**config.mk**
```make
export PLATFORM = asap7
export DESIGN_NAME = gap_scan_engine
export DESIGN_NICKNAME = d
export VERILOG_FILES = /design/src/rtl/gap_scan_engine.sv
export SDC_FILE = /design/constraint.sdc
export NUM_CORES = 1
export LEC_CHECK = 0
export BUFFER_PORTS_ARGS = -buffer_cell BUFx2_ASAP7_75t_R
export CORE_ASPECT_RATIO = 0.75
export CORE_MARGIN = 3
export CORE_UTILIZATION = 60
export CORNER = BC
export DETAILED_ROUTE_END_ITERATION = 6
export PLACE_DENSITY = 0.83
export SYNTH_ARGS = -nofsm -noshare
export SYNTH_HDL_FRONTEND = slang
export SYNTH_SLANG_ARGS = --single-unit
```
**constraint.sdc**
```tcl
# times in ps, capacitances in fF
create_clock -name clk -period 450 [get_ports clk]
set_clock_uncertainty 10 [all_clocks]
set_input_delay 0 -clock clk [delete_from_list [all_inputs] [get_ports clk]]
set_output_delay 0 -clock clk [all_outputs]
set_load 5 [all_outputs]
```
**src/rtl/gap_scan_engine.sv**
```systemverilog
// gap_scan_engine: binary-gap analyser coprocessor.
// Captures a DATA_W-bit word on an accepted start and scans it LSB first, one bit
// per cycle. It reports the longest zero run bounded by ones on both sides, and the
// number of such runs that are at least MIN_GAP long.
// Optional feature macro: GAP_POS_EN. When it is defined, the gap_pos port is added
// and reports the start index of the longest gap.
module gap_scan_engine #(
  parameter int DATA_W  = 32,
  parameter int MIN_GAP = 1,
  localparam int GAP_W  = $clog2(DATA_W + 1)
) (
  input  logic              clk,
  input  logic              rst,
  input  logic              start,
  input  logic [DATA_W-1:0] data,
  output logic              busy,
  output logic              done,
  output logic [GAP_W-1:0]  gap_len,
  output logic [GAP_W-1:0]  gap_cnt
`ifdef GAP_POS_EN
  ,
  output logic [GAP_W-1:0]  gap_pos
`endif
);

  localparam logic [GAP_W-1:0] MIN_GAP_W = GAP_W'(MIN_GAP);
  localparam logic [GAP_W-1:0] LAST_IDX  = GAP_W'(DATA_W - 1);

  typedef enum logic [1:0] {
    S_IDLE = 2'd0,
    S_SCAN = 2'd1,
    S_DONE = 2'd2
  } state_t;

  state_t state_reg, state_next;
  logic   accept;

  // Shift register of the word. The bit under test is always bit 0, so the
  // scan never has to index the word with a variable.
  logic [DATA_W-1:0] shadow_reg;
  logic [GAP_W-1:0]  idx_reg;
  logic              seen_one_reg;
  logic [GAP_W-1:0]  run_reg;
  logic [GAP_W-1:0]  cnt_reg;
  logic [GAP_W-1:0]  best_len_reg;
`ifdef GAP_POS_EN
  logic [GAP_W-1:0]  best_pos_reg;
  logic [GAP_W-1:0]  best_pos_upd;
`endif

  logic              bit_val;
  logic              last_bit;
  logic              gap_close;
  logic              longer;
  logic [GAP_W-1:0]  cnt_upd;
  logic [GAP_W-1:0]  best_len_upd;
  logic [GAP_W-1:0]  run_upd;

  // State register.
  always_ff @(posedge clk or negedge rst) begin
    if (!rst) begin
      state_reg <= S_IDLE;
    end else begin
      state_reg <= state_next;
    end
  end

  // Next-state logic, start acceptance and status outputs.
  // A start is accepted in IDLE or DONE. A start during SCAN is ignored.
  always_comb begin
    state_next = state_reg;
    accept     = 1'b0;
    busy       = 1'b0;
    done       = 1'b0;
    case (state_reg)
      S_IDLE: begin
        if (start) begin
          accept     = 1'b1;
          state_next = S_SCAN;
        end
      end
      S_SCAN: begin
        busy = 1'b1;
        if (last_bit) begin
          state_next = S_DONE;
        end
      end
      S_DONE: begin
        done = 1'b1;
        if (start) begin
          accept     = 1'b1;
          state_next = S_SCAN;
        end else begin
          state_next = S_IDLE;
        end
      end
      default: state_next = S_IDLE;
    endcase
  end

  // Per-bit gap bookkeeping.
  // The updated values are also what the outputs capture on the last bit, so
  // the final bit's own contribution is never lost.
  always_comb begin
    bit_val      = shadow_reg[0];
    last_bit     = (idx_reg == LAST_IDX);
    gap_close    = bit_val && seen_one_reg && (run_reg >= MIN_GAP_W);
    longer       = gap_close && (run_reg > best_len_reg);
    cnt_upd      = gap_close ? cnt_reg + 1'b1 : cnt_reg;
    best_len_upd = longer ? run_reg : best_len_reg;
`ifdef GAP_POS_EN
    best_pos_upd = longer ? idx_reg - run_reg : best_pos_reg;
`endif
    if (bit_val) begin
      run_upd = '0;
    end else if (seen_one_reg) begin
      run_upd = run_reg + 1'b1;
    end else begin
      run_upd = run_reg;
    end
  end

  // Working registers and result registers.
  // The results change only on the final scan cycle and hold through any later scan.
  always_ff @(posedge clk or negedge rst) begin
    if (!rst) begin
      shadow_reg   <= '0;
      idx_reg      <= '0;
      seen_one_reg <= 1'b0;
      run_reg      <= '0;
      cnt_reg      <= '0;
      best_len_reg <= '0;
      gap_len      <= '0;
      gap_cnt      <= '0;
`ifdef GAP_POS_EN
      best_pos_reg <= '0;
      gap_pos      <= '0;
`endif
    end else if (accept) begin
      shadow_reg   <= data;
      idx_reg      <= '0;
      seen_one_reg <= 1'b0;
      run_reg      <= '0;
      cnt_reg      <= '0;
      best_len_reg <= '0;
`ifdef GAP_POS_EN
      best_pos_reg <= '0;
`endif
    end else if (state_reg == S_SCAN) begin
      shadow_reg   <= shadow_reg >> 1;
      idx_reg      <= idx_reg + 1'b1;
      seen_one_reg <= seen_one_reg | bit_val;
      run_reg      <= run_upd;
      cnt_reg      <= cnt_upd;
      best_len_reg <= best_len_upd;
`ifdef GAP_POS_EN
      best_pos_reg <= best_pos_upd;
`endif
      if (last_bit) begin
        gap_len <= best_len_upd;
        gap_cnt <= cnt_upd;
`ifdef GAP_POS_EN
        gap_pos <= best_pos_upd;
`endif
      end
    end
  end

endmodule

```
==> impl_metrics.csv, run 1 <==
group,metric,value,unit
critical_path,cp_slowest_stage_delay,61,ps
logic_synthesis,synth_cell_types,35,
critical_path,reg2reg_depth,8,
logic_synthesis,post_synth_main_area_contributors,"DFFASRHQNx1, AO21x1, OA211x2",
drt,routedWlPerCell,2.11,um
sta,setup_ws,160,ps
cells_and_area,register_area,26.9,um^2
drt,routed_via_density,6.91,
power_and_ir_drop,ir_drop,0.00865,V
clock_tree,clock_latency,48,ps
sta,tightest_slew,249,ps
worst_hold_path,hold_depth,6,
cells_and_area,fillCellCount,337,
floorplan,coreArea,85.4,um^2
logic_synthesis,ys_warn_count,1,
drt,m2_length,427,um
cells_and_area,postLayoutCoreUtil,84.8,%
power_and_ir_drop,power,1310,uW
drt,dr.pass1.iters,4,
floorplan,num_rows,29,
cells_and_area,multi_input_area,23.1,um^2
grt,track_usage,6.64,%
logic_synthesis,synth_top_flop_cell,"DFFASRHQNx1",
floorplan,ioPinCount,49,
sta,fin_crit,290,ps
clock_tree,postCtsSetupBuffers,0,
clock_tree,holdBufCountCts,110,
clock_tree,cts_tree,"built",
logic_synthesis,yosys.area.top_type,"DFFASRHQNx1",
logic_synthesis,ys_seq_area_share,49.7,%
critical_path,crit_path_top_delay_cell,"DFFASRHQNx1",
clock_tree,clk_pin_slew_worst_paths,18,ps
critical_path,start_kind,"register",
placed_design,dp_hpwl,804,um
power_and_ir_drop,powerDensity,18000,mW/mm^2
critical_path,arrival,280,ps
critical_path,crit_top_cell,"INVx1",
sta,clock.fmax,3440,MHz
clock_tree,cts.sink_count,71,
logic_synthesis,ys_ff_latch,71,
grt,grt_max_degree,72,
clock_tree,cts-resized-gates,0,
drt,ant_nets,0,
power_and_ir_drop,p_leak,0.0344,uW
critical_path,worstPathRequired,440,ps
sta,tns,0,ps
grt,first_global_vias,4200,
grt,grt_pass1_wl,2070,um
logic_synthesis,syn-cell-area,54.2,um^2
cells_and_area,antenna_cells,0,
clock_tree,clockBufferDepth,2,
cells_and_area,drive_gt1_share,42.9,%
placed_design,place_ws,179,ps
sta,post-route-period-util,64.6,%
sta,drv_slew,0,
critical_path,crit_chain,"INVx1, NAND2x1, INVx1, BUFx3, BUFx2",
critical_path,critical_path_class,"register to output port",
cells_and_area,mostFrequentLayoutCells,"BUFx2, DFFASRHQNx1, TIEHIx1, INVx1, AO21x1",
clock_tree,root_buffer,"BUFx4",
job,cap_viol_max_count,0,
grt,grt-ovfl-total,0,
drt,vias,4716,
drt,dr_wl_m3,778,um
placed_design,gp_congestion,0.528,
cells_and_area,instances_no_fill,682,
drt,drtIter0Drc,98,
placed_design,placed_cells,532,
drt,drc,0,
sta,setup_viol,0,
logic_synthesis,ys_async_sr_fraction,100,%
critical_path,cp-end-kind,"output port",
cells_and_area,syn2layout_area_growth,33.7,%
placed_design,portBuffers,48,
clock_tree,tritoncts.num_buffers,9,
sta,slew_headroom,22.3,%
drt,wl_m4,166,um
floorplan,fp.dieH,14.2,um
logic_synthesis,synth.top_cell.area_share,49.7,%
sta,rsz0062_at_grt,"false",
cells_and_area,largest_reg_flops,32,
cells_and_area,final_common_cell,"BUFx2",
floorplan,dieArea,242,um^2
sta,hold_violations,0,
cells_and_area,nets,654,
status,outcome,"finished, final reports clean",
floorplan,initial_core_util,63.5,%
worst_hold_path,hp-class,"input pin to register",
logic_synthesis,syn_inst,376,
clock_tree,htree_levels,3,
critical_path,critical_path_peak_fanout,22,
floorplan,fp.dieW,17.0,um
logic_synthesis,avgSynthCellArea,0.144,um^2
drt,wirelength,1440,um
-- area by class of cell --
type	instances	share of cell area (%)
Clock inverter	4	0.443
Tie cell	71	4.29
Timing Repair Buffer	184	18.6
Tap cell	58	2.33
Inverter	53	3.24
Sequential cell	71	37.2
Clock buffer	12	2.07
Multi-Input combinational cell	229	31.9
-- synth_stat cells (4+ instances only) --
cell,instances
DFFASRHQNx1,71
INVx1,52
AO21x1,51
NAND2x1,40
OA211x2,35
BUFx2,17
OAI21x1,14
AND2x2,11
AND3x1,11
OA21x2,10
OR4x1,10
AO32x1,7
OR3x1,7
NOR2x1,6
AOI21x1,4
OR2x2,4
-- worst paths after layout --
check                      slack, ps                      from                    endpoint
max reg2reg                      162  state_reg[0]$_DFFE_PN0P_  shadow_reg[16]$_DFFE_PN0P_
min in group asynchronous          3                       rst   shadow_reg[3]$_DFFE_PN0P_
max in group asynchronous        369                       rst      idx_reg[5]$_DFFE_PN0P_
min reg2reg                       30    gap_len[5]$_DFFE_PN0P_      gap_len[5]$_DFFE_PN0P_
max                              160  state_reg[0]$_DFFE_PN0P_                        busy
min                                2                  data[26]  shadow_reg[26]$_DFFE_PN0P_
-- critical path, delay by kind of cell (launching register included) --
kind | cells | cell delay (ps)
flip-flops | 1 | 61
AND/OR/NAND/NOR | 1 | 17
buffers and inverters | 4 | 147
-- where the power goes --
group	leakage, uW	switching (uW)	total, uW	internal, uW
sequential	0.00794	87.9	446	358
combinational	0.0251	320	684	364
clock	0.00145	89.2	177	87.6
-- kinds of logic after synthesis --
family / count (synthesis) / synth area share, %
flip-flops: 71 / 49.7
AO/OA/AOI/OAI: 133 / 26.4
AND/OR/NAND/NOR: 94 / 15.6
XOR/XNOR: 2 / 0.592
buffers and inverters: 75 / 7.59
other: 1 / 0.0807
-- per-stage QoR --
stage | instance area, um^2 | hold slack, ps
floorplan | 57.3 | -26.9
global placement | 60.9 | 4.83
detailed placement | 60.9 | 4.97
CTS | 70.7 | -11.5
global route | 72.4 | -0.430
finish | 72.4 | 1.94
-- per-layer routing --
layer  vias up  track usage [%]  share of wire (%)
M7           -                0                  0
M6           0                0                  0
M5           2             2.27                4.5
M4          59             1.89                 12
M3         403             14.4                 54
M2        2537             13.4                 30
M1        1715                -                  -
Power figures use the tool's default switching activity.
==> run 2, diff against run 1 <==
Settings changed: CORE_UTILIZATION 60 to 59, PLACE_DENSITY 0.83 to 0.82.
Clock period 450 ps to 270 ps, I/O delays scaled along.
==> run 2 against run 1 <==
  * Cell count up 1.8%
  * Global-route usage about the same
  * Combinational power rose by 73%
  * Die area increased by 1.0%
  * Routed wire length up 0.56%
  * Clock power is 81% higher
  * Sequential share of layout area down 0.65 points
  * Flip-flop and latch count did not move
  * Critical path type unchanged
  * Critical endpoint unchanged
==> impl_metrics.csv, run 2 (synthesized netlist as in run 1, its figures left out) <==
group,metric,value,unit
status,outcome,"finished, final reports clean",
clock_tree,postCtsSetupBuffers,0,
cells_and_area,mostFrequentLayoutCells,"BUFx2, DFFASRHQNx1, TIEHIx1, INVx1, AO21x1",
critical_path,crit_top_cell,"INVx1",
job,cap_viol_max_count,0,
floorplan,coreArea,86.3,um^2
critical_path,cp-end-kind,"output port",
clock_tree,clock_latency,47,ps
placed_design,dp_hpwl,785,um
drt,dr_wl_m3,756,um
grt,track_usage,6.63,%
clock_tree,clk_pin_slew_worst_paths,18,ps
clock_tree,holdBufCountCts,113,
grt,grt-ovfl-total,0,
sta,fin_crit,262,ps
drt,drtIter0Drc,169,
sta,rsz0062_at_grt,"false",
critical_path,critical_path_class,"register to output port",
critical_path,cp_slowest_stage_delay,61,ps
sta,clock.fmax,3820,MHz
critical_path,regToRegSetupSlack,10,ps
power_and_ir_drop,p_leak,0.0361,uW
placed_design,portBuffers,48,
grt,grt_max_degree,72,
clock_tree,tritoncts.num_buffers,9,
critical_path,crit_path_top_delay_cell,"DFFASRHQNx1",
worst_hold_path,min-delay-start,"data[12]",
clock_tree,root_buffer,"BUFx4",
power_and_ir_drop,ir_drop,0.0139,V
drt,vias,4770,
cells_and_area,antenna_cells,0,
clock_tree,clockBufferDepth,2,
clock_tree,cts.sink_count,71,
drt,wl_m4,171,um
floorplan,fp.dieH,14.3,um
sta,hold_violations,0,
sta,tns,0,ps
critical_path,worstPathRequired,260,ps
power_and_ir_drop,powerDensity,30200,mW/mm^2
clock_tree,cts-resized-gates,0,
grt,grt_pass1_wl,2110,um
floorplan,dieArea,244,um^2
clock_tree,htree_levels,3,
worst_hold_path,hold_depth,6,
sta,setup_viol,0,
drt,ant_nets,0,
cells_and_area,drive_gt1_share,44.0,%
critical_path,timing.rr.end,"shadow_reg[18]$_DFFE_PN0P_",
critical_path,reg2reg_from,"state_reg[0]$_DFFE_PN0P_",
critical_path,critPathBufInv,4,
drt,wirelength,1450,um
cells_and_area,final_common_cell,"BUFx2",
sta,slew_headroom,20.3,%
drt,routedWlPerCell,2.08,um
placed_design,gp_congestion,0.534,
drt,dr.pass1.iters,4,
cells_and_area,postLayoutCoreUtil,85.5,%
sta,post-route-period-util,97.0,%
worst_hold_path,hp-class,"input pin to register",
drt,top_layer,"M5",
floorplan,fp.dieW,17.1,um
worst_hold_path,min_to,"shadow_reg[12]$_DFFE_PN0P_",
clock_tree,cts_tree,"built",
drt,drc,0,
drt,routed_via_density,6.87,
sta,tightest_slew,255,ps
floorplan,initial_core_util,62.8,%
cells_and_area,largest_reg_flops,32,
cells_and_area,nets,666,
placed_design,placed_cells,544,
floorplan,ioPinCount,49,
cells_and_area,syn2layout_area_growth,36.1,%
critical_path,crit_family,"buffers and inverters",
critical_path,start_kind,"register",
critical_path,reg2reg_depth,8,
critical_path,arrival,252,ps
sta,drv_slew,0,
drt,m2_length,413,um
critical_path,critical_path_peak_fanout,31,
grt,first_global_vias,4292,
cells_and_area,instances_no_fill,694,
critical_path,crit_chain,"INVx1, NAND2x1, INVx1, BUFx3, BUFx2",
cells_and_area,fillCellCount,322,
floorplan,num_rows,29,
run 2: through the flow:
stage	total power [uW]	hold slack, ps	cell area (um^2)	worst slack [ps]
after CTS	2160	-9.92	72.2	18.2
after global placement	1670	4.73	62.0	35.0
after global routing	2290	0.997	73.7	2.48
after detailed placement	1680	4.88	62.0	29.7
final	2230	2.00	73.7	8.21
after floorplan	1550	-26.9	57.3	30.1
run 2: layer usage:
| layer | track usage (%) | up-vias |
|---|---|---|
| M1 | - | 1739 |
| M6 | 0 | 0 |
| M5 | 2.77 | 0 |
| M3 | 13.8 | 426 |
| M2 | 13.0 | 2537 |
| M4 | 2.54 | 68 |
| M7 | 0 | - |
run 2: worst max-delay path by stage:
stage / start / end / slack, ps / cells after the start
final: state_reg[0]$_DFFE_PN0P_ / busy / 8 / 5
after detailed placement: idx_reg[1]$_DFFE_PN0P_ / gap_len[2]$_DFFE_PN0P_ / 30 / 6
after global placement: idx_reg[1]$_DFFE_PN0P_ / gap_len[2]$_DFFE_PN0P_ / 35 / 6
after floorplan: shadow_reg[0]$_DFFE_PN0P_ / gap_cnt[5]$_DFFE_PN0P_ / 30 / 7
after CTS: state_reg[0]$_DFFE_PN0P_ / busy / 18 / 5
after global routing: state_reg[0]$_DFFE_PN0P_ / busy / 2 / 5
run 2: report_power, final:
part / internal (uW) / switching (uW)
Clock: 182 / 139
Combinational: 620 / 562
Sequential: 597 / 127
Total: 1400 / 829
run 2: worst register-to-register path, delay by kind of cell, from the launching register on:
kind	cells	stage delay, ps
compound gates	2	34
flops	1	61
simple gates	2	58
buf+inv	4	85
run 2: layout make-up:
type | instances | area [um^2] | area share, %
Tap cell | 58 | 1.69 | 2.29
Inverter | 53 | 2.35 | 3.18
Tie cell | 71 | 3.11 | 4.21
Sequential cell | 71 | 26.9 | 36.5
Clock buffer | 15 | 1.94 | 2.63
Clock inverter | 1 | 0.0729 | 0.0989
Timing Repair Buffer | 196 | 14.6 | 19.7
Multi-Input combinational cell | 229 | 23.1 | 31.4
==> run 3, diff against run 2 <==
Settings changed: CORE_UTILIZATION 59 to 60, PLACE_DENSITY 0.82 to 0.83.
Clock period 270 ps to 330 ps, I/O delays scaled along.
==> run 3 against run 2 <==
  * The run now ends with negative hold slack unresolved
  * Critical path depth is the same
  * Hold slack got worse by 3.7 ps
  * Routed wire length shrank 1.8%
  * Total power is 21% lower
  * Count of clock-buffer cells in the layout decreased by 4
  * Sequential share of layout area rose by 0.71 points
  * Via count down 1.4%
  * Flip-flop and latch count unchanged
  * Clock power shrank 34%
  * Setup slack improved by 47 ps
  * Core utilization fell by 0.81 points
  * Largest power group unchanged
==> impl_metrics.csv, run 3 (synthesized netlist as in run 1, its figures left out) <==
group,metric,value,unit
floorplan,initial_core_util,63.5,%
drt,routed_via_density,6.89,
critical_path,start_kind,"register",
grt,grt_pass1_wl,2100,um
drt,dr.pass1.iters,4,
sta,post-route-period-util,83.1,%
critical_path,regToRegSetupSlack,59,ps
cells_and_area,syn2layout_area_growth,33.5,%
sta,hold_violations,2,
power_and_ir_drop,switchingPower,675,uW
floorplan,fp.dieW,17.0,um
power_and_ir_drop,powerDensity,24200,mW/mm^2
critical_path,cp-end-kind,"output port",
placed_design,dp_hpwl,783,um
grt,grt-ovfl-total,0,
critical_path,worstPathRequired,320,ps
power_and_ir_drop,p_sw_share,38.6,%
cells_and_area,antenna_cells,0,
placed_design,gp_congestion,0.533,
clock_tree,root_buffer,"BUFx4",
status,outcome,"finished with violations",
sta,drv_slew,0,
drt,drc,0,
floorplan,num_rows,29,
sta,setup_ws,55.7,ps
cells_and_area,nets,655,
clock_tree,cts-resized-gates,0,
power_and_ir_drop,p_seq_share,34.5,%
critical_path,crit_path_start,"state_reg[0]$_DFFE_PN0P_",
grt,grt_max_degree,72,
clock_tree,cts_tree,"built",
drt,routedWlPerCell,2.08,um
critical_path,crit_top_cell,"INVx1",
status,violations,"negative hold slack",
placed_design,portBuffers,48,
clock_tree,tritoncts.num_buffers,9,
critical_path,crit_path_top_delay_cell,"DFFASRHQNx1",
critical_path,arrival,264,ps
sta,tns,0,ps
cells_and_area,fillCellCount,344,
critical_path,timing.rr.end,"shadow_reg[16]$_DFFE_PN0P_",
power_and_ir_drop,power_frac_comb,53.3,%
critical_path,crit_family,"buffers and inverters",
clock_tree,clockBufferDepth,2,
power_and_ir_drop,clockPowerShare,12.2,%
critical_path,reg2reg_from,"state_reg[0]$_DFFE_PN0P_",
power_and_ir_drop,power,1750,uW
worst_hold_path,hp-class,"input pin to asynchronous set/reset pin",
critical_path,crit_chain,"INVx1, NAND2x1, INVx1, BUFx6f, BUFx2",
power_and_ir_drop,p_leak,0.0344,uW
grt,track_usage,6.71,%
clock_tree,clk_pin_slew_worst_paths,19,ps
critical_path,critPathBufInv,4,
critical_path,critical_path_class,"register to output port",
power_and_ir_drop,ir_drop,0.0113,V
cells_and_area,largest_reg_flops,32,
job,cap_viol_max_count,0,
clock_tree,cts.sink_count,71,
cells_and_area,mostFrequentLayoutCells,"BUFx2, DFFASRHQNx1, TIEHIx1, INVx1, AO21x1",
placed_design,place_ws,68.7,ps
sta,setup_viol,0,
grt,first_global_vias,4176,
sta,slew_headroom,27.0,%
clock_tree,clock_latency,48,ps
sta,clock.fmax,3650,MHz
floorplan,coreArea,85.4,um^2
sta,whs,-1.71,ps
sta,rsz0062_at_grt,"false",
critical_path,critical_path_peak_fanout,28,
drt,wirelength,1420,um
sta,fin_crit,274,ps
sta,tightest_slew,234,ps
drt,vias,4703,
cells_and_area,drive_gt1_share,43.0,%
floorplan,fp.dieH,14.2,um
power_and_ir_drop,intPower,1070,uW
floorplan,dieArea,242,um^2
critical_path,cp_slowest_stage_delay,63,ps
critical_path,reg2reg_depth,8,
drt,drtIter0Drc,128,
drt,ant_nets,0,
clock_tree,htree_levels,3,
cells_and_area,final_common_cell,"BUFx2",
floorplan,ioPinCount,49,
run 3: cell types whose count changed in the layout (fill, tap and decap cells not counted), sizes merged:
cell / delta
BUF: -15
INV: +4
run 3: worst max path at each step:
stage | endpoint | slack (ps) | cells after the start
floorplan | gap_cnt[5]$_DFFE_PN0P_ | 90 | 7
global placement | gap_len[2]$_DFFE_PN0P_ | 74 | 7
detailed placement | gap_len[0]$_DFFE_PN0P_ | 69 | 7
CTS | busy | 65 | 5
global route | busy | 47 | 5
finish | busy | 56 | 5
run 3: final cells by class:
cell class	instances	area [um^2]	area share, %
clock buffers	11	1.17	1.61
clock inverters	5	0.394	0.544
inverters	53	2.35	3.25
multi-input cells	229	23.1	32.0
flip-flops and latches	71	26.9	37.2
well taps	58	1.69	2.34
tie cells	71	3.11	4.29
repair buffers	185	13.6	18.8
run 3: layer usage:
| layer | up-vias | wire (um) | track usage, % |
|---|---|---|---|
| M6 | 0 | 0 | 0 |
| M5 | 2 | 78 | 2.09 |
| M2 | 2509 | 422 | 13.8 |
| M3 | 408 | 754 | 14.5 |
| M4 | 67 | 163 | 2.02 |
| M1 | 1717 | - | - |
| M7 | - | 0 | 0 |
run 3: power groups by stage:
stage	sequential, uW	combinational [uW]	clock, uW
after CTS	597	898	212
after floorplan	581	689	0
after global routing	610	969	222
after global placement	602	748	0
after detailed placement	605	755	0
final	603	933	213
run 3: worst reg2reg max path, delay by kind of cell, from the launching register on:
kind	cells	stage delay, ps
flip-flops	1	63
AO/OA/AOI/OAI	2	33
buffers and inverters	4	109
AND/OR/NAND/NOR	2	44
run 3: timing repair:
action | 4_1_cts | 5_1_grt
hold endpoints to repair | 87 | 23
hold buffers | 111 | 23
setup buffers | 0 | 0
run 3: through the flow:
stage | util, % | std cells | instance area, um^2 | hold slack, ps
6_report | 84.7 | 683 | 72.3 | -1.71
5_1_grt | 84.7 | 683 | 72.3 | 0.187
4_1_cts | 82.7 | 660 | 70.7 | -11.0
3_5_place_dp | 71.4 | 533 | 61.0 | 5.04
3_3_place_gp | 71.4 | 533 | 61.0 | 4.82
2_1_floorplan | - | 446 | 57.3 | -26.9
